**src/rtl/ex_muldiv_pkg.sv**
```systemverilog
// Shared types for the EX-stage multiply/divide unit.
// Op encodings, FSM states, icc bit positions.
package ex_muldiv_pkg;

  typedef enum logic [2:0] {
    MD_UMUL = 3'd0,
    MD_SMUL = 3'd1,
    MD_UDIV = 3'd2,
    MD_SDIV = 3'd3
  } mdop_e;

  typedef enum logic [1:0] {
    ST_IDLE = 2'd0,
    ST_CALC = 2'd1,
    ST_DONE = 2'd2
  } mdstate_e;

  localparam int ICC_N = 3;
  localparam int ICC_Z = 2;
  localparam int ICC_V = 1;
  localparam int ICC_C = 0;

  function automatic logic is_div(mdop_e op);
    return (op == MD_UDIV) || (op == MD_SDIV);
  endfunction

endpackage

```
**src/rtl/ex_muldiv_unit_step.sv**
```systemverilog
// One radix-2 iteration: shift-add for multiply,
// restoring shift-subtract for divide.
module muldiv_step #(
  parameter int XLEN = 32
) (
  input  logic            is_div,
  input  logic [XLEN-1:0] acc_i,
  input  logic [XLEN-1:0] mq_i,
  input  logic [XLEN-1:0] mcand_i,
  output logic [XLEN-1:0] acc_o,
  output logic [XLEN-1:0] mq_o
);

  logic [XLEN:0]   sum;
  logic [XLEN:0]   sel;
  logic [XLEN:0]   shl;
  logic [XLEN-1:0] diff;
  logic            borrow;

  always_comb begin
    sum    = {1'b0, acc_i} + {1'b0, mcand_i};
    sel    = mq_i[0] ? sum : {1'b0, acc_i};
    shl    = {acc_i, mq_i[XLEN-1]};
    borrow = shl < {1'b0, mcand_i};
    // partial remainder stays below the divisor, so XLEN bits suffice
    diff   = shl[XLEN-1:0] - mcand_i;
    if (is_div) begin
      acc_o = borrow ? shl[XLEN-1:0] : diff;
      mq_o  = {mq_i[XLEN-2:0], ~borrow};
    end else begin
      acc_o = sel[XLEN:1];
      mq_o  = {sel[0], mq_i[XLEN-1:1]};
    end
  end

endmodule

```
**src/rtl/ex_muldiv_unit.sv**
```systemverilog
// Iterative EX-stage multiply/divide unit with
// valid/ready handshakes, flush and sign fix-up.
module ex_muldiv_unit
  import ex_muldiv_pkg::*;
#(
  parameter int XLEN = 32,
  parameter int RD_W = 5
) (
  input  logic            clk,
  input  logic            reset,
  input  logic            in_valid,
  output logic            in_ready,
  input  mdop_e           in_op,
  input  logic            in_cc,
  input  logic [XLEN-1:0] in_valA,
  input  logic [XLEN-1:0] in_valB,
  input  logic [XLEN-1:0] in_Y,
  input  logic [RD_W-1:0] in_rd,
  input  logic            flush,
  output logic            out_valid,
  input  logic            out_ready,
  output logic [XLEN-1:0] out_res,
  output logic [XLEN-1:0] out_Y,
  output logic            out_Y_write,
  output logic [3:0]      out_icc,
  output logic            out_icc_write,
  output logic [RD_W-1:0] out_rd,
  output logic            out_dz,
  output logic            busy
);

  localparam int CW = $clog2(XLEN) + 1;

  mdstate_e        state_q, state_d;
  logic [CW-1:0]   cnt_q, cnt_d;
  logic [XLEN-1:0] acc_q, acc_d;
  logic [XLEN-1:0] mq_q, mq_d;
  logic [XLEN-1:0] mcand_q, mcand_d;
  mdop_e           op_q, op_d;
  logic            cc_q, cc_d;
  logic [RD_W-1:0] rd_q, rd_d;
  logic            neg_q, neg_d;
  logic            ovf_q, ovf_d;
  logic            dz_q, dz_d;
  logic            pend_q, pend_d;

  logic [XLEN-1:0]   st_acc, st_mq;
  logic              sgn_in;
  logic [XLEN-1:0]   a_mag, b_mag, dsr;
  logic [2*XLEN-1:0] dvd, dvd_mag;

  muldiv_step #(.XLEN(XLEN)) u_step (
    .is_div (is_div(op_q)),
    .acc_i  (acc_q),
    .mq_i   (mq_q),
    .mcand_i(mcand_q),
    .acc_o  (st_acc),
    .mq_o   (st_mq)
  );

  always_comb begin
    sgn_in  = (in_op == MD_SMUL) || (in_op == MD_SDIV);
    a_mag   = (sgn_in && in_valA[XLEN-1]) ? -in_valA : in_valA;
    b_mag   = (sgn_in && in_valB[XLEN-1]) ? -in_valB : in_valB;
    dsr     = b_mag;
    dvd     = {in_Y, in_valA};
    dvd_mag = (in_op == MD_SDIV && in_Y[XLEN-1]) ? -dvd : dvd;
  end

  always_comb begin
    state_d = state_q;
    cnt_d   = cnt_q;
    acc_d   = acc_q;
    mq_d    = mq_q;
    mcand_d = mcand_q;
    op_d    = op_q;
    cc_d    = cc_q;
    rd_d    = rd_q;
    neg_d   = neg_q;
    ovf_d   = ovf_q;
    dz_d    = dz_q;
    pend_d  = pend_q;
    unique case (state_q)
      ST_IDLE: begin
        if (in_valid && !flush) begin
          op_d    = in_op;
          cc_d    = in_cc;
          rd_d    = in_rd;
          cnt_d   = '0;
          dz_d    = 1'b0;
          pend_d  = 1'b0;
          ovf_d   = 1'b0;
          state_d = ST_CALC;
          if (is_div(in_op)) begin
            acc_d   = dvd_mag[2*XLEN-1:XLEN];
            mq_d    = dvd_mag[XLEN-1:0];
            mcand_d = dsr;
            neg_d   = (in_op == MD_SDIV) &&
                      (in_Y[XLEN-1] ^ in_valB[XLEN-1]);
            // quotient cannot fit when the high half already >= divisor
            ovf_d   = dvd_mag[2*XLEN-1:XLEN] >= dsr;
            if (in_valB == '0) begin
              dz_d    = 1'b1;
              pend_d  = 1'b1;
              state_d = ST_DONE;
            end
          end else begin
            acc_d   = '0;
            mq_d    = b_mag;
            mcand_d = a_mag;
            neg_d   = (in_op == MD_SMUL) &&
                      (in_valA[XLEN-1] ^ in_valB[XLEN-1]);
          end
        end
      end
      ST_CALC: begin
        if (flush) begin
          state_d = ST_IDLE;
        end else begin
          acc_d = st_acc;
          mq_d  = st_mq;
          cnt_d = cnt_q + 1'b1;
          if (cnt_q == CW'(XLEN - 1)) state_d = ST_DONE;
        end
      end
      ST_DONE: begin
        if (flush) state_d = ST_IDLE;
        else if (pend_q) pend_d = 1'b0;
        else if (out_ready) state_d = ST_IDLE;
      end
      default: state_d = ST_IDLE;
    endcase
  end

  always_ff @(posedge clk or negedge reset) begin
    if (!reset) begin
      state_q <= ST_IDLE;
      cnt_q   <= '0;
      acc_q   <= '0;
      mq_q    <= '0;
      mcand_q <= '0;
      op_q    <= MD_UMUL;
      cc_q    <= 1'b0;
      rd_q    <= '0;
      neg_q   <= 1'b0;
      ovf_q   <= 1'b0;
      dz_q    <= 1'b0;
      pend_q  <= 1'b0;
    end else begin
      state_q <= state_d;
      cnt_q   <= cnt_d;
      acc_q   <= acc_d;
      mq_q    <= mq_d;
      mcand_q <= mcand_d;
      op_q    <= op_d;
      cc_q    <= cc_d;
      rd_q    <= rd_d;
      neg_q   <= neg_d;
      ovf_q   <= ovf_d;
      dz_q    <= dz_d;
      pend_q  <= pend_d;
    end
  end

  logic [2*XLEN-1:0] prod, prod_s;
  logic [XLEN-1:0]   q_neg, res, yv;
  logic              sat, v, ywr, vld;

  always_comb begin
    prod   = {acc_q, mq_q};
    prod_s = neg_q ? -prod : prod;
    q_neg  = -mq_q;
    sat    = ovf_q | (neg_q ? (mq_q[XLEN-1] & (|mq_q[XLEN-2:0]))
                            : mq_q[XLEN-1]);
    res    = '0;
    yv     = '0;
    v      = 1'b0;
    ywr    = 1'b0;
    unique case (1'b1)
      dz_q: res = '0;
      !dz_q && !is_div(op_q): begin
        res = prod_s[XLEN-1:0];
        yv  = prod_s[2*XLEN-1:XLEN];
        ywr = 1'b1;
      end
      !dz_q && op_q == MD_UDIV: begin
        res = ovf_q ? '1 : mq_q;
        v   = ovf_q;
      end
      !dz_q && op_q == MD_SDIV: begin
        v = sat;
        if (sat) res = neg_q ? {1'b1, {(XLEN-1){1'b0}}}
                             : {1'b0, {(XLEN-1){1'b1}}};
        else     res = neg_q ? q_neg : mq_q;
      end
      default: res = '0;
    endcase
  end

  always_comb begin
    vld           = (state_q == ST_DONE) && !pend_q && !flush;
    in_ready      = state_q == ST_IDLE;
    busy          = state_q != ST_IDLE;
    out_valid     = vld;
    out_res       = vld ? res : '0;
    out_Y         = vld ? yv : '0;
    out_Y_write   = vld & ywr;
    out_rd        = vld ? rd_q : '0;
    out_dz        = vld & dz_q;
    out_icc_write = vld & cc_q & ~dz_q;
    out_icc       = '0;
    if (vld) begin
      out_icc[ICC_N] = res[XLEN-1];
      out_icc[ICC_Z] = res == '0;
      out_icc[ICC_V] = v;
      out_icc[ICC_C] = 1'b0;
    end
  end

endmodule

```
**config.mk**
```make
export PLATFORM = ihp-sg13g2
export DESIGN_NAME = ex_muldiv_unit
export DESIGN_NICKNAME = d
export VERILOG_FILES = /design/src/rtl/ex_muldiv_pkg.sv /design/src/rtl/ex_muldiv_unit_step.sv /design/src/rtl/ex_muldiv_unit.sv
export SDC_FILE = /design/constraint.sdc
export NUM_CORES = 1
export LEC_CHECK = 0
export ABC_AREA = 1
export BUFFER_PORTS_ARGS = -buffer_cell sg13g2_buf_4
export CAP_MARGIN = 20
export CELL_PAD_IN_SITES_DETAIL_PLACEMENT = 0
export CELL_PAD_IN_SITES_GLOBAL_PLACEMENT = 1
export CORE_MARGIN = 22
export CORE_UTILIZATION = 35
export DETAILED_ROUTE_END_ITERATION = 10
export GPL_TIMING_DRIVEN = 0
export HOLD_SLACK_MARGIN = 0.02
export PLACE_DENSITY_LB_ADDON = 0.1
export SLEW_MARGIN = 20
export SYNTH_ARGS = -nofsm -noshare
export SYNTH_HDL_FRONTEND = slang
export SYNTH_SLANG_ARGS = --single-unit
```
**constraint.sdc**
```tcl
create_clock -name clk -period 3.55 [get_ports clk]
set_input_delay 0.1775 -clock clk [delete_from_list [all_inputs] [get_ports clk]]
set_output_delay 0.1775 -clock clk [all_outputs]
set_load 0.005 [all_outputs]
```
Word level (Yosys, flattened, before mapping)
Cells that the tools add are included.

storage, ports and cells
  input port bits = 110
  output and inout bits = 79
  register bits after elaboration = 117
  logic and storage cells = 124

cells by class
  multiplexer cells = 49
  reductions and logical operators = 29
  magnitude comparators = 2
  bitwise logic cells = 10
  add/sub/neg operators = 8
  equality and inequality tests = 14

operator list
  operator               count
  $mux W32               19
  $mux W64               2
  $neg A64 Y64           2
  $pmux W32 S2           2
  $neg A32 Y32           3
  $pmux W32 S3           1
  $logic_not A32 Y1      2
  $add A32 B32 Y33       1
  $lt A33 B32 Y1         1
  $mux W33               1
  $ge A32 B32 Y1         1
  $sub A32 B32 Y32       1
  $reduce_or A31 Y1      1
  $mux W2                8
  $eq A3 B2 Y1 const B   4
  $mux W6                2
  $pmux W6 S2            1
  $logic_and A1 B1 Y1    11
  $ne A3 B3 Y1 const B   3
  $mux W1                8
  $add A6 B1 Y6 const B  1
  $eq A6 B5 Y1 const B   1
  $pmux W2 S3            1
  $reduce_and A3 Y1      2
  18 further kinds       33

Longest topological paths before layout
Gate-level depths: netlist (run 1).

  depth in word-level cells = 8
  gate-level depth with buffers = 49
  gate-level depth less buffers = 48

By module
A second synthesis (run 1) with hierarchy kept.

unflattened totals
  cells, all modules = 2598
  area, all modules = 27625.0 µm²

by module, submodules not included
  module          sequential area each (µm²)  cells each  instances  area each (µm²)
  ex_muldiv_unit  5731.7                      1750        1          20494.8
  muldiv_step     0.0                         848         1          7130.1

Worst setup path after synthesis (run 1)
OpenSTA, ideal clock, no wires.

  kind = input to register
  from = input in_valA[0]
  to = register ovf_q
  required time = 3.433 ns
  stages on the path = 37
  library setup time = 0.117 ns
  path buffers = 6
  arrival = 3.514 ns
  slack = -0.081 ns
  cell sequence = buf_8 > nor2_2 > nand4_1 > buf_4 > nor3_2 > nand3_1 > nor3_2 > nand3_1 > nor3_2 > nand3_1 > nor3_2 > nand3_1 > buf_4 > nor3_2 > nand4_1 > nor2_2 > nand3_1 > buf_4 > nor2_2 > nand2_2 > inv_4 > nand3_1 > buf_4 > nor4_2 > buf_8 > nand3_1 > nor2_2 > nand2_2 > o21ai_1 > a21oi_1 > nor3_2 > nand2_2 > nor2_2 > nand2_2 > nand2_2 > nand2_2 > nand2_2

on the way
  word-level cells in the longest chain between the ends = 4

ends and longest elaborated chain
  item                  line                   source
  from (decl)           ex_muldiv_unit.sv:15   input logic [XLEN-1:0] in_valA,
  $neg A64 Y64          ex_muldiv_unit.sv:67   dvd_mag = (in_op == MD_SDIV && in_Y[XLEN-1]) ? -dvd : dvd;
  $mux W64              ex_muldiv_unit.sv:67
  $ge A32 B32 Y1        ex_muldiv_unit.sv:101  ovf_d = dvd_mag[2*XLEN-1:XLEN] >= dsr;
  $mux W1               ex_muldiv_unit.sv:94   if (is_div(in_op)) begin
  to (signal assigned)  ex_muldiv_unit.sv:159  ovf_q <= ovf_d;
  to (decl)             ex_muldiv_unit.sv:43   logic ovf_q, ovf_d;

Every way passes these cells.
A chain may end at the register's enable or synchronous reset.

Worst setup path after layout (run 1)
  from = register mq_q[3]
  to = output out_icc[2]

on the way
  word-level cells in the longest chain between the ends = 8
  elaborated cells on any way between the ends = 13
  those cells by class = 2 x add/sub; 7 x mux; 2 x bitwise; 2 x reduce/logical

ends and longest elaborated chain
  item                                                  line                   source
  from (decl)                                           ex_muldiv_unit.sv:37   logic [XLEN-1:0] mq_q, mq_d;
  from (signal assigned)                                ex_muldiv_unit.sv:153  mq_q <= mq_d;
  branches (longest 5 deep; another with $neg A64 Y64)  --
  $pmux W32 S3 *                                        ex_muldiv_unit.sv:179  unique case (1'b1)
  $logic_not A32 Y1 *                                   ex_muldiv_unit.sv:214  out_icc[ICC_Z] = res == '0;
  $mux W4 *                                             ex_muldiv_unit.sv:212  if (vld) begin
  to (decl)                                             ex_muldiv_unit.sv:25   output logic [3:0] out_icc,

Every way passes the cells marked *.

==> results of run 1 <==
[how the worst min path moves through the flow]
stage / depth (start not counted) / endpoint / slack (ps)
finish: 3 / mcand_q[0]$_DFFE_PN0P_ / 50
global route: 4 / mcand_q[21]$_DFFE_PN0P_ / 40
CTS: 3 / mcand_q[0]$_DFFE_PN0P_ / 20
detailed placement: 2 / cnt_q[4]$_DFFE_PN0P_ / 290
global placement: 2 / cnt_q[4]$_DFFE_PN0P_ / 280
floorplan: 0 / acc_q[0]$_DFFE_PN0P_ / 270
[flip-flops by register name, indices dropped and copies added, names as in the netlist]
signal,flops
acc_q,32
mcand_q,32
mq_q,32
cnt_q,6
rd_q,5
op_q,3
state_q,2
cc_q,1
dz_q,1
neg_q,1
ovf_q,1
pend_q,1
[cells by family after synthesis]
family / count (synthesis)
AOI/OAI and AO/OA: 469
buffers and inverters: 513
DFF: 117
and+or+nand+nor: 1332
other: 1
muxes: 7
xor gates and xnor gates: 151
[layout make-up]
class | count | area [µm²] | share of cell area [%]
Multi-Input combinational cell | 1959 | 18380 | 50.51
Timing Repair Buffer | 662 | 7194 | 19.77
Sequential cell | 117 | 5744 | 15.78
Buffer | 205 | 1782 | 4.896
Inverter | 299 | 1720 | 4.726
Clock buffer | 49 | 1504 | 4.133
Clock inverter | 11 | 59.88 | 0.1645
Tie cell | 1 | 7.258 | 0.01994
[synthesized netlist by cell type, drive strengths merged, types with 7 or more instances]
master,n,area (µm²)
nand2,635,4670
inv,299,1637
nor2,262,1952
nand3,218,1978
buf,214,1646
o21ai,171,1551
a21oi,164,1488
dfrbpq,117,5732
xnor2,116,1684
a22oi,81,878.7
nand2b,78,707.6
nand4,39,424.6
xor2,35,508.0
nor3,32,362.9
a221oi,30,435.5
nor2b,25,230.4
a21o,23,292.1
nand3b,17,215.9
nor4,13,152.4
and2,9,81.65
mux2,7,127.0
[layer usage]
metal	track usage, %	wire length, µm
Metal5	0	48
Metal4	1.233	6993
Metal3	20.98	47030
Metal2	31.50	51890
[through the flow]
stage / TNS [ps] / setup WS [ps] / hold slack, ps
2_1_floorplan: -81.38 / -81.38 / 272.0
3_3_place_gp: -56160 / -1512 / 282.2
3_5_place_dp: -67230 / -1524 / 289.7
4_1_cts: -27830 / -729.0 / 23.39
5_1_grt: -73350 / -1115 / 36.18
6_report: -43630 / -837.9 / 53.79
[power by group through the flow]
stage / logic [mW] / clock network [mW] / registers [mW]
after global placement: 6.47 / 0 / 2.74
after detailed placement: 6.81 / 0 / 2.75
after global routing: 9.50 / 2.03 / 2.80
final: 8.67 / 1.95 / 2.77
after floorplan: 4.42 / 0 / 2.70
after CTS: 7.74 / 1.95 / 2.76
[worst register-to-register path: cells and delay by family (launching register included)]
family,cells,stage delay [ps]
flops,1,220
simple gates,35,2340
compound gates,3,260
buf+inv,10,870
xor+xnor,1,120
[cell usage in the layout (no fill, tap or decap), types with 10 or more instances in the layout]
cell type        n
buf_2           34
a21oi_2         32
nand2_1        551
nor4_1          10
nor3_1          17
a21oi_1        132
inv_1          287
dfrbpq_1       110
nand2b_1        78
a22oi_1         81
nand3b_1        17
nor2_1         217
nand2_2         84
a221oi_1        30
nand4_1         39
dlygate4sd3_1   10
nand3_1        218
a21o_1          23
nor2b_1         23
buf_16          35
buf_4          168
inv_2           13
xor2_1          35
xnor2_1        116
buf_1          600
o21ai_1        171
buf_8           69
nor2_2          45
nor3_2          15
[what timing repair did]
item	4_1_cts	5_1_grt
hold endpoints to repair	9	1
gates resized for setup	133	176
endpoints found under the setup margin	105	118
setup buffers	272	148
hold buffers	9	1
pin swaps	29	102
==> results, run 1 <==
- The proportion of synthesized area in mux cells is 0.4737%.
- At the end of the flow, the number of nets in the layout was about 3400.
- The worst path uses 123.6% of the clock period.
- The total global-route track usage is a little over an eighth.
- In this run the worst path has a maximum fanout of 3.
- The startpoint identified for the worst hold timing path is in_valB[0].
- Tracing the worst setup path back leads to its startpoint at mq_q[3]$_DFFE_PN0P_.
- The critical path required time is around 3400 ps.
- The dominant combinational cell family by area after synthesis is simple AND/OR/NAND/NOR gates.
- The number of cells produced by synthesis is 2590.
- The net switching share of the total power is between 40% and 50%.
- In this run the tool buffered the top-level ports with approximately 180 buffer cells.
- For the pin with the worst max-slew slack, the measured transition is ~440 ps.
- The number of antenna diodes in the final layout is 0.
- The area share of and/or/nand/nor cells after synthesis is 40.38%.
- TritonCTS created 49 clock buffers.
- On the final layout, the worst clock skew is between 10 and 15 ps.
- Clock-pin slew was measured on the worst setup and hold paths at 30 ps.
- The flow ran to the end, but the final reports show violations.
- The TritonCTS clock tree is built.
- Summed over all layers, the routed wires come to ~110000 µm.
- The number of gates on the worst path with buffers counted is 43.
- The largest voltage drop on the vdd net is 16730 µV.
- Setup repair after global routing could not meet its margin everywhere.
- The count of max-cap constraint violations is 0.
- A synthesized cell averages just over 10 µm².
- The kind of launch point of the worst setup path is a flip-flop.
- By startpoint and endpoint, the worst setup path is classified as reg -> out.
- For this design the static power due to leakage is around 2700 nW.
- Summed over all nets, the switching power comes to 5.939 mW.
- The final reports fail on max-fanout violations, negative setup slack.
- The overall via count from detail_route is slightly above 20000.
- The longest clock path from root to sink contains 3 buffers.
- The worst register-to-register path ends at acc_q[5]$_DFFE_PN0P_.
- In the synthesized netlist the dominant register cell turns out to be dfrbpq_1.
- The total of warnings raised by yosys is 1.
- The placed cell area is between 30000 and 40000 µm².
- The internal power consumption is around 7.5 mW.
- Global routing finished with a remaining overflow of 0.
- In this run the power density over the cells is approximately 370 nW/µm².
- The share of post-route cells with drive strength above 1 is between 10% and 20%.
- The sum of net half-perimeters after detailed placement is around 85000 µm.
- The share of total power in sequential cells is between 20% and 30%.
- The final estimated routing congestion in global placement is around 0.51.
- Including well taps, the total number of placed cells is 2900.
- The number of ports placed on the die boundary is between 150 and 200.
- In this run the register-to-register setup slack is -390 ps.
- The critical path's slowest cell is and4_1.
- The worst hold path belongs to the class in -> reg.
- The max-slew violation count was 0.
- The row count is 73.
- Summing every instance area after synthesis gives 26810 µm².
- The number of flip-flops and latches in the synthesized netlist is ~120.
- Based on the critical path, the design can be clocked at up to approximately 230 MHz.
- The worst setup path endpoint is out_icc[2].
- The sequential area share after synthesis is a little over a fifth.
- The first routing iteration left roughly 1500 violations.
- The fraction of the core area covered by cells at the end of the flow is 47.71%.
- The xor and xnor area share after synthesis is under 10%.
- The number of clock sinks seen by CTS is ~120.
- After detailed routing, the number of vias per cell comes to a little over 6.
- Excluding fillers, the count of instances in the completed layout stands at 3303.
- STA classifies the critical path endpoint as an output port.
- The layout overhead on the synthesized area is 35.74%.
- The stage delay of the slowest cell on the critical path is about 200 ps.
- The die outline height is roughly 320 µm.
- The pre-antenna-repair detailed-routing pass consisted of 5 iterations.
- At the later pin of the worst-skew pair, clock insertion delay measures approximately 390 ps.
- The via count of the first global-routing pass came to roughly 19000.
- The total of fill cells in the finished design is slightly below 5000.
- Entering global routing, the biggest net connects 17 pins.
- The number of max-fanout violations in the final report was 1.
- After detailed routing, the average wire length per cell comes to 32.08 µm.
- In this run the critical register-to-register path is launched from acc_q[0]$_DFFE_PN0P_.
- The count of H-tree levels built during CTS is 5.
- In this run, the clock network consumes roughly 15% of the power.
- The design draws roughly 13 mW.
- The detail route stage leaves a number of antenna-violating nets equal to 0.
- The design area is around 36000 µm².
- The arrival time of data at the critical path endpoint is roughly 4200 ps.
- Subtracting the final worst setup slack from the clock period gives approximately 4400 ps.
- The first global-routing pass estimated roughly 150000 µm of wire.
- The final worst-path setup slack is -837.9 ps.
- The library cell used as clock root buffer is buf_8.
- The worst path buffer plus inverter count is 22.
- The design received a total of 0 well taps at floorplan.
- Setup violations remaining at the end of the flow were counted as approximately 100.
- The synthesized net count is 2700.
- The number of antenna violations at the first check in global routing is 0.
- The starting density of the core is 35.15%.
- The number of different library cells in the post-synthesis netlist is 35.
- The final hold violation count is 0.
- In this run the standard cell core region covers 76290 µm².
- The post-detailed-route DRC marker count is 0.
- The width of the die is between 300 and 400 µm.
- The cell type group with the largest total delay on the critical path is simple AND/OR/NAND/NOR gates.
- The length in cells of the worst reg-to-reg path is slightly below 50.
- The combinational power share is roughly 65%.
- The die covers between 100000 and 150000 µm².
- The headroom to the max-slew limit is 82.41%.
- The cell repeated most along the worst path is buf_1.
- The synthesized netlist devotes 17.33% of its cell area to compound gates.
Power figures use the tool's default switching activity.
==> run 2: changes to the inputs <==
--- a/config.mk
+++ b/config.mk
@@ -19,4 +19,5 @@
 export SLEW_MARGIN = 20
 export SYNTH_ARGS = -nofsm -noshare
 export SYNTH_HDL_FRONTEND = slang
+export SYNTH_HIERARCHICAL = 1
 export SYNTH_SLANG_ARGS = --single-unit
==> run 2 against run 1 <==
Against the previous run: the flow still finishes with violations (max-fanout violations, negative setup slack); clock skew decreased by 4.8 ps; worst hold slack improved by 32 ps; sequential power increased by 14%; sequential cell count is the same; maximum frequency increased by 9.3%; die area grew 2.6%; area after synthesis up 3.0%; non-clock buffer count grew 32; clock-buffer cell count is the same; synthesized cell count is 0.31% higher; core utilization grew 0.62 points; critical path type unchanged; highest routed layer unchanged.
==> results, run 2 <==
- Main area contributors after synthesis: dfrbpq_1 21%, nand2_1 12%, o21ai_1 9.1%, a21oi_1 8.0%, inv_1 6.4% (was dfrbpq_1 21%, nand2_1 17%, nand3_1 7.4%, nor2_1 6.7%, xnor2_1 6.3%).
- The number of clock sinks seen by CTS is 117 (unchanged).
- The TritonCTS clock tree is built (unchanged).
- The maximum fanout count along the critical path is 3 (unchanged).
- The final period demand of the worst path is 4015 ps (was 4388 ps).
- The type of the most critical hold path is in -> reg (unchanged).
- The length in cells of the worst reg-to-reg path is 42 (was 49).
- The number of ports placed on the die boundary is 189 (unchanged).
- The count of buffers from port buffering is 173 (was 177).
- The sum of net half-perimeters after detailed placement is 87530 µm (was 84640 µm).
- The average detailed-routed wire length per instance is 32.30 µm (was 32.08 µm).
- The register clock-pin slew on the reported worst setup and hold paths is 20 ps (was 30 ps).
- The design area was 37960 µm² (was 36400 µm²).
- The startpoint of the most critical hold path is in_rd[3] (was in_valB[0]).
- The final worst-path setup slack is -465.1 ps (was -837.9 ps).
- The share of post-route cells with drive strength above 1 is 17.11% (was 15.65%).
- The most frequent standard cell in the layout excluding fill and tap cells is buf_1 (unchanged).
- The count of H-tree levels built during CTS came to 5 (unchanged).
- The main flop type after synthesis is dfrbpq_1 (unchanged).
- Largest registers: acc_q: 32 flops, mcand_q: 32 flops, mq_q: 32 flops (unchanged).
- The overall via count from detail_route is 20758 (was 20324).
- The critical path's slowest cell is dfrbpq_2 (was and4_1).
- The slew at the pin closest to its max-slew limit is 698.1 ps (was 440.9 ps).
- The vias per cell is 6.156 (was 6.153).
- Highest-count cells in the layout ignoring fill and taps: 649 x buf_1, 412 x nand2_1, 334 x inv_1 (was 600 x buf_1, 551 x nand2_1, 287 x inv_1).
- The library cell occupying the most area in the post-synthesis netlist is dfrbpq_1 (unchanged).
- The worst hold slack came to 85.71 ps (was 53.79 ps).
- The endpoint type of the worst setup path is an output port (unchanged).
- The type of the worst setup path is reg -> out (unchanged).
- The most used standard cell by instance count after synthesis is nand2_1 (unchanged).
- The worst clock skew on the final layout is 5.240 ps (was 10.02 ps).
- Setup repair after global routing missed its margin: true (unchanged).
- The number of DRC markers after the initial detailed-route iteration is 1319 (was 1513).
- The layout overhead on the synthesized area is 37.37% (was 35.74%).
- The stage delay of the slowest cell on the critical path is 190 ps (was 200 ps).
- The maximum root-to-sink buffer count is 3 (unchanged).
- The arrival time of data at the critical path endpoint is 3840 ps (was 4210 ps).
- The top achievable clock speed was 249.1 MHz (was 227.9 MHz).
- The post-synthesis instance area is 27630 µm² (was 26810 µm²).
- The number of hold buffers added after CTS is 0 (was 9).
- The area enclosed by the die boundary is 105600 µm² (was 102900 µm²).
- The width of the die is 325.0 µm (was 320.8 µm).
- The count of final setup violators came to 88 (was 101).
- The final estimated routing congestion in global placement is 0.5406 (was 0.5097).
- The via count of the first global-routing pass is 19811 (was 19345).
- The clock insertion delay at the later pin of the skew report is 290 ps (was 390 ps).
- The total clock buffers created by CTS is 49 (unchanged).
- The first-pass GRT wire length is 151700 µm (was 150800 µm).
- The row count is 74 (was 73).
- The number of flip-flops and latches in the synthesized netlist is 117 (unchanged).
- The startpoint of the worst-slack reg-to-reg timing path is acc_q[0]$_DFFE_PN0P_ (unchanged).
- The post-route antenna net violation count is 0 (unchanged).
- The well tap count is 0 (unchanged).
- The total of warnings raised by yosys was 4 (was 1).
- The total leakage power is 2741 nW (was 2676 nW).
- The routed wire length is 108900 µm (was 106000 µm).
- The library cell used as clock root buffer is buf_16 (was buf_8).
- The headroom to the max-slew limit came to 72.16% (was 82.41%).
- The largest net degree at the start of global routing was 17 (unchanged).
- The number of antenna violations at the first check in global routing is 0 (unchanged).
- The power density over the cells is 412.6 nW/µm² (was 368.1 nW/µm²).
- Violated checks: max-fanout violations, negative setup slack (unchanged).
- The area of the core region came to 78550 µm² (was 76290 µm²).
- The starting density of the core was 35.18% (was 35.15%).
- The number of cells produced by synthesis came to 2598 (was 2590).
- The final hold violation count is 0 (unchanged).
- The sequential area share after synthesis is 20.75% (was 21.38%).
- The number of max-fanout violations in the final report came to 1 (unchanged).
- The synthesized net count is 2708 (was 2700).
- The area fraction of the dominant cell type after synthesis is 20.75% (was 21.38%).
- The count of max-cap constraint violations is 0 (unchanged).
- The number of different library cells in the post-synthesis netlist is 40 (was 35).
- The count of antenna diodes in the layout is 0 (unchanged).
- The number of detailed-routing iterations run before antenna repair is 5 (unchanged).
- The remaining global-route overflow is 0 (unchanged).
- The max-slew violation count is 0 (unchanged).
- The placed cell area came to 31060 µm² (was 30350 µm²).
- The hold path depth is 2 (was 3).
- Status: finished with violations (unchanged).
- The die outline height is 325.0 µm (was 320.8 µm).
- The reg-to-reg setup timing slack came to -220 ps (was -390 ps).
- The critical path required time is 3370 ps (about the same).
- The post-layout net count is 3473 (was 3404).
- The kind of launch point of the worst setup path is a flip-flop (unchanged).
- The end point of the worst hold path is rd_q[3]$_DFFE_PN0P_ (was mcand_q[0]$_DFFE_PN0P_).
- The mean post-synth cell area is 10.63 µm² (was 10.35 µm²).
- The largest voltage drop on the vdd net is 22520 µV (was 16730 µV).
- The critical register-to-register path endpoint is acc_q[6]$_DFFE_PN0P_ (was acc_q[5]$_DFFE_PN0P_).
- The total global-route track usage was 12.83% (was 13.13%).
- The post-detailed-route DRC marker count is 0 (unchanged).
- The cell repeated most along the worst path was buf_1 (unchanged).
- The post-route clock period utilization is 113.1% (was 123.6%).
- Commonest cells in the netlist: 453 x nand2_1, 327 x inv_1, 278 x o21ai_1, 244 x a21oi_1, 214 x nor2_1 (was 618 x nand2_1, 296 x inv_1, 248 x nor2_1, 218 x nand3_1, 194 x buf_1).
run 2: cell count changes after synthesis, sizes merged, moves of 36 or more:
| cell | change |
|---|---|
| inv | +36 |
| o21ai | +107 |
| a22oi | +44 |
| nand3 | -79 |
| a21oi | +88 |
| nand2 | -114 |
run 2: power by group:
group	internal, mW	total [mW]	switching [mW]
Sequential	2.66	3.16	0.508
Combinational	4.09	9.77	5.68
Clock	2.01	2.73	0.719
Total	8.75	15.7	6.91
run 2: cell type report:
| type | instances | area [µm²] |
|---|---|---|
| clock inverter | 11 | 59.88 |
| inverter | 335 | 1882 |
| multi-input combinational | 1960 | 18940 |
| clock buffer | 49 | 2223 |
| fill | 5069 | 40590 |
| sequential | 117 | 5746 |
| timing repair buffer | 717 | 7314 |
| tie | 1 | 7.258 |
| buffer | 182 | 1789 |
run 2: how the worst max path moves through the flow:
stage / from / to / slack (ps) / cells past startpoint
after floorplan: acc_q[0]$_DFFE_PN0P_ / acc_q[15]$_DFFE_PN0P_ / 650 / 39
after global placement: mq_q[1]$_DFFE_PN0P_ / out_Y[30] / -310 / 28
after detailed placement: mq_q[1]$_DFFE_PN0P_ / out_icc[2] / -600 / 33
after CTS: mq_q[1]$_DFFE_PN0P_ / out_icc[2] / -340 / 50
after global routing: mq_q[1]$_DFFE_PN0P_ / out_icc[2] / -660 / 41
final: mq_q[3]$_DFFE_PN0P_ / out_icc[2] / -470 / 41
run 2: metal layers:
metal   GRT usage (%)  vias up  wire, µm
Metal1              -    10132         -
Metal2          28.06     9728     49610
Metal3          22.67      876     51960
Metal4          1.143       22      7067
Metal5        0.02249        -       273
run 2: cell families after synthesis:
| group | share of synthesized area [%] |
|---|---|
| flip-flops | 20.75 |
| other | 0.02627 |
| buffers and inverters | 13.05 |
| AO/OA/AOI/OAI | 24.55 |
| multiplexers | 0.5254 |
| XOR/XNOR | 7.671 |
| AND/OR/NAND/NOR | 33.42 |
run 2: what timing repair did:
action	4_1_cts	5_1_grt
endpoints found under the setup margin	94	101
setup buffers	221	289
pin swaps	33	132
gates resized for setup	108	156
run 2: stage by stage:
| step | std cells | utilization [%] | setup TNS, ps | power [mW] | setup WS, ps |
|---|---|---|---|---|---|
| after global placement | 2771 | 38.37 | -1961 | 10.28 | -309.5 |
| after detailed placement | 2898 | 39.55 | -17320 | 10.66 | -601.0 |
| final | 3372 | 48.32 | -14640 | 15.66 | -465.1 |
| after CTS | 3178 | 45.21 | -6977 | 14.01 | -335.9 |
| after global routing | 3372 | 48.32 | -35710 | 16.63 | -664.4 |
| after floorplan | 2598 | - | 0 | 8.047 | 653.9 |
run 2: worst max-delay path, delay by kind of cell (launching register included):
kind | cells | cell delay, ps
flops | 1 | 190
compound gates | 1 | 100
simple gates | 15 | 1420
buf+inv | 24 | 1680
xor+xnor | 1 | 160
==> run 3: changes to the inputs <==
--- a/config.mk
+++ b/config.mk
@@ -5,7 +5,7 @@
 export SDC_FILE = /design/constraint.sdc
 export NUM_CORES = 1
 export LEC_CHECK = 0
-export ABC_AREA = 1
+export ABC_AREA = 0
 export BUFFER_PORTS_ARGS = -buffer_cell sg13g2_buf_4
 export CAP_MARGIN = 20
 export CELL_PAD_IN_SITES_DETAIL_PLACEMENT = 0
@@ -13,7 +13,6 @@
 export CORE_MARGIN = 22
 export CORE_UTILIZATION = 35
 export DETAILED_ROUTE_END_ITERATION = 10
-export GPL_TIMING_DRIVEN = 0
 export HOLD_SLACK_MARGIN = 0.02
 export PLACE_DENSITY_LB_ADDON = 0.1
 export SLEW_MARGIN = 20
==> run 3 against run 2 <==
Against the previous run: the run ends with max-fanout violations unresolved; sequential power fell by 16%; clock power fell by 2%; combinational power fell by 63%; global-route usage shrank 2.3 points; core utilization down 8.1 points; sequential share of layout area grew 1.5 points; register-to-register slack improved by 610 ps; sequential cell count unchanged; cell count shrank 17%; die area is 8.0% higher; worst hold slack improved by 25 ps.
==> results, run 3 <==
- Status: finished with violations (unchanged).
- Violated checks: max-fanout violations (was max-fanout violations, negative setup slack).
- The aggregate negative setup slack is 0 ps (was -14640 ps).
- Commonest cells in the netlist: 304 x o21ai_1, 299 x nor2_1, 297 x nand2_1, 282 x buf_1, 193 x a21oi_1 (was 453 x nand2_1, 327 x inv_1, 278 x o21ai_1, 244 x a21oi_1, 214 x nor2_1).
- The count of buffers from port buffering is 187 (was 173).
- The area fraction of the dominant cell type after synthesis was 18.97% (was 20.75%).
- The cell count after placement is 2732 (was 2898).
- The number of detailed-routing iterations run before antenna repair is 5 (unchanged).
- The clock insertion delay at the later pin of the skew report is 310 ps (was 290 ps).
- The placed cell area is 31850 µm² (was 31060 µm²).
- Main area contributors after synthesis: dfrbpq_1 19%, o21ai_1 9.1%, xnor2_1 8.9%, nor2_1 7.2%, nand2_1 7.1% (was dfrbpq_1 21%, nand2_1 12%, o21ai_1 9.1%, a21oi_1 8.0%, inv_1 6.4%).
- The die outline height is 337.8 µm (was 325.0 µm).
- The stage delay of the slowest cell on the critical path came to 290 ps (was 190 ps).
- The remaining global-route overflow is 0 (unchanged).
- The number of antenna violations at the first check in global routing is 1 (was 0).
- The arrival time of data at the critical path endpoint is 3080 ps (was 3840 ps).
- The well tap count came to 0 (unchanged).
- The kind of launch point of the worst setup path is a flip-flop (unchanged).
- The post-route antenna net violation count is 0 (unchanged).
- The endpoint type of the worst setup path is an output port (unchanged).
- The average detailed-routed wire length per instance was 33.03 µm (was 32.30 µm).
- The synthesized net count is 2753 (was 2708).
- The count of H-tree levels built during CTS was 5 (unchanged).
- The share of post-route cells with drive strength above 1 is 9.317% (was 17.11%).
- The routed wire length is 92870 µm (was 108900 µm).
- The overall via count from detail_route was 18490 (was 20758).
- The maximum fanout count along the critical path came to 8 (was 3).
- The maximum root-to-sink buffer count is 3 (unchanged).
- The final hold violation count is 0 (unchanged).
- The final estimated routing congestion in global placement is 0.5238 (was 0.5406).
- The cell repeated most along the worst path is or4_1 (was buf_1).
- Highest-count cells in the layout ignoring fill and taps: 304 x o21ai_1, 299 x nor2_1, 297 x nand2_1 (was 649 x buf_1, 412 x nand2_1, 334 x inv_1).
- The design area is 34350 µm² (was 37960 µm²).
- The final worst-path setup slack is 292.9 ps (was -465.1 ps).
- The worst clock skew on the final layout is 25.89 ps (was 5.240 ps).
- The library cell used as clock root buffer is buf_16 (unchanged).
- The total leakage power is 3353 nW (was 2741 nW).
- The power density over the cells was 261.3 nW/µm² (was 412.6 nW/µm²).
- The vias per cell is 6.575 (was 6.156).
- The number of different library cells in the post-synthesis netlist is 38 (was 40).
- The post-route clock period utilization is 91.75% (was 113.1%).
- The type of the worst setup path is reg -> out (unchanged).
- The most frequent standard cell in the layout excluding fill and tap cells is o21ai_1 (was buf_1).
- The total clock buffers created by CTS is 49 (unchanged).
- The width of the die is 337.8 µm (was 325.0 µm).
- The final period demand of the worst path is 3257 ps (was 4015 ps).
- The area share of and/or/nand/nor cells after synthesis is 31.44% (was 33.42%).
- The register clock-pin slew on the reported worst setup and hold paths came to 20 ps (about the same).
- The area enclosed by the die boundary is 114100 µm² (was 105600 µm²).
- The number of flip-flops and latches in the synthesized netlist is 117 (unchanged).
- The area of the core region came to 85360 µm² (was 78550 µm²).
- The type of the most critical hold path is in -> async (was in -> reg).
- The TritonCTS clock tree was built (unchanged).
- The number of clock sinks seen by CTS was 117 (unchanged).
- The dominant combinational cell family by area after synthesis is simple AND/OR/NAND/NOR gates (unchanged).
- The critical path's slowest cell is or4_1 (was dfrbpq_2).
- The count of max-cap constraint violations is 0 (unchanged).
- The synthesized-area fraction occupied by ao, oa, aoi and oai cells is 21.39% (was 24.55%).
- Setup repair after global routing missed its margin: false (was true).
- The first-pass GRT wire length was 136200 µm (was 151700 µm).
- The filler-free cell count of the finished design was 2812 (was 3372).
- The routed length on Metal2 is 46030 µm (was 49610 µm).
- The max-slew violation count is 0 (unchanged).
- The count of final setup violators was 0 (was 88).
- The main flop type after synthesis is dfrbpq_1 (unchanged).
- The sequential area share after synthesis is 18.97% (was 20.75%).
- The total power after layout was 8.976 mW (was 15.66 mW).
- The total of warnings raised by yosys is 4 (unchanged).
- The total global-route track usage was 10.52% (was 12.83%).
- The number of max-fanout violations in the final report is 1 (unchanged).
- The top achievable clock speed is 307.0 MHz (was 249.1 MHz).
- The routed wire length on Metal4 is 3227 µm (was 7067 µm).
- The post-placement worst setup slack is 364.5 ps (was -601.0 ps).
- The number of ports placed on the die boundary is 189 (unchanged).
- The starting density of the core was 35.39% (was 35.18%).
- The largest voltage drop on the vdd net was 6471 µV (was 22520 µV).
- The post-detailed-route DRC marker count came to 0 (unchanged).
- The top routing layer in use is Metal5 (unchanged).
- The sum of net half-perimeters after detailed placement is 78900 µm (was 87530 µm).
- The number of cells produced by synthesis is 2643 (was 2598).
- The total Metal3 wirelength after detailed routing was 43580 µm (was 51960 µm).
- The fraction of the core area covered by cells at the end of the flow was 40.24% (was 48.32%).
- The proportion of synthesized area in mux cells is 3.784% (was 0.5254%).
- The count of antenna diodes in the layout came to 0 (unchanged).
- The critical path required time came to 3370 ps (about the same).
- The largest net degree at the start of global routing was 17 (unchanged).
- The worst hold slack came to 111.0 ps (was 85.71 ps).
- Largest registers: acc_q: 32 flops, mcand_q: 32 flops, mq_q: 32 flops (unchanged).
- The critical path goes through nor4_2, and4_1, and4_2, nand4_1, buf_4, or4_1, or4_1, or4_1, or4_1, nand2b_2, o21ai_1, xor2_1, nor2_1, buf_4.
- The row count is 77 (was 74).
- The post-synthesis instance area came to 30210 µm² (was 27630 µm²).
- The mean post-synth cell area is 11.43 µm² (was 10.63 µm²).
- The post-layout net count came to 2913 (was 3473).
- The slew at the pin closest to its max-slew limit came to 670.6 ps (was 698.1 ps).
- The xor and xnor area share after synthesis is 13.21% (was 7.671%).
- The most used standard cell by instance count after synthesis is o21ai_1 (was nand2_1).
- The headroom to the max-slew limit is 73.25% (was 72.16%).
- The layout overhead on the synthesized area is 13.72% (was 37.37%).
- The via count of the first global-routing pass is 18333 (was 19811).
- The number of DRC markers after the initial detailed-route iteration is 1004 (was 1319).
- The library cell occupying the most area in the post-synthesis netlist is dfrbpq_1 (unchanged).
==> run 3: cell families after synthesis <==
logic type,after synthesis
simple gates,1099
compound gates,655
buf+inv,433
xor+xnor,275
flops,117
mux,63
other cells,1
==> run 3: critical path, delay by kind of cell (launching register included) <==
family / cells / cell delay [ps]
DFF: 1 / 240
and+or+nand+nor: 10 / 2080
xor gates and xnor gates: 1 / 90
AOI/OAI and AO/OA: 1 / 130
buffers and inverters: 2 / 250
==> run 3: repair_timing <==
| action | 4_1_cts | 5_1_grt |
|---|---|---|
| hold endpoints to repair | 4 | 3 |
| hold buffers | 4 | 3 |
| resized for setup | 0 | 4 |
| setup buffers | 0 | 13 |
| endpoints found under the setup margin | 0 | 6 |
==> run 3: path summary, 6_finish.rpt <==
path | end | cells after the start | slack, ps | start
max in group asynchronous | mcand_q[12]$_DFFE_PN0P_ | 6 | 2300 | reset
min | mq_q[6]$_DFFE_PN0P_ | 1 | 110 | reset
max | out_Y[31] | 14 | 290 | mq_q[15]$_DFFE_PN0P_
max reg2reg | acc_q[10]$_DFFE_PN0P_ | 17 | 390 | acc_q[14]$_DFFE_PN0P_
min reg2reg | op_q[0]$_DFFE_PN0P_ | 2 | 290 | op_q[0]$_DFFE_PN0P_
min in group clk | state_q[1]$_DFFE_PN0P_ | 3 | 110 | in_valid
==> run 3: per-layer routing <==
metal / vias to the layer above / track usage [%]
Metal1: 9294 / -
Metal2: 8725 / 24.59
Metal3: 467 / 17.94
Metal4: 4 / 0.1918
Metal5: - / 0
==> run 3: report_power, final <==
part	total, mW	switching, mW	internal [mW]
Clock	2.67	0.668	2.00
Sequential	2.65	0.396	2.25
Combinational	3.65	2.15	1.50
==> run 3: layout make-up <==
class	instances	area (µm²)
Multi-Input combinational cell	2092	21100
Timing Repair Buffer	450	4728
Fill cell	5626	51010
Inverter	92	502.6
Clock buffer	49	2223
Sequential cell	117	5732
Tie cell	1	7.258
Clock inverter	11	59.88
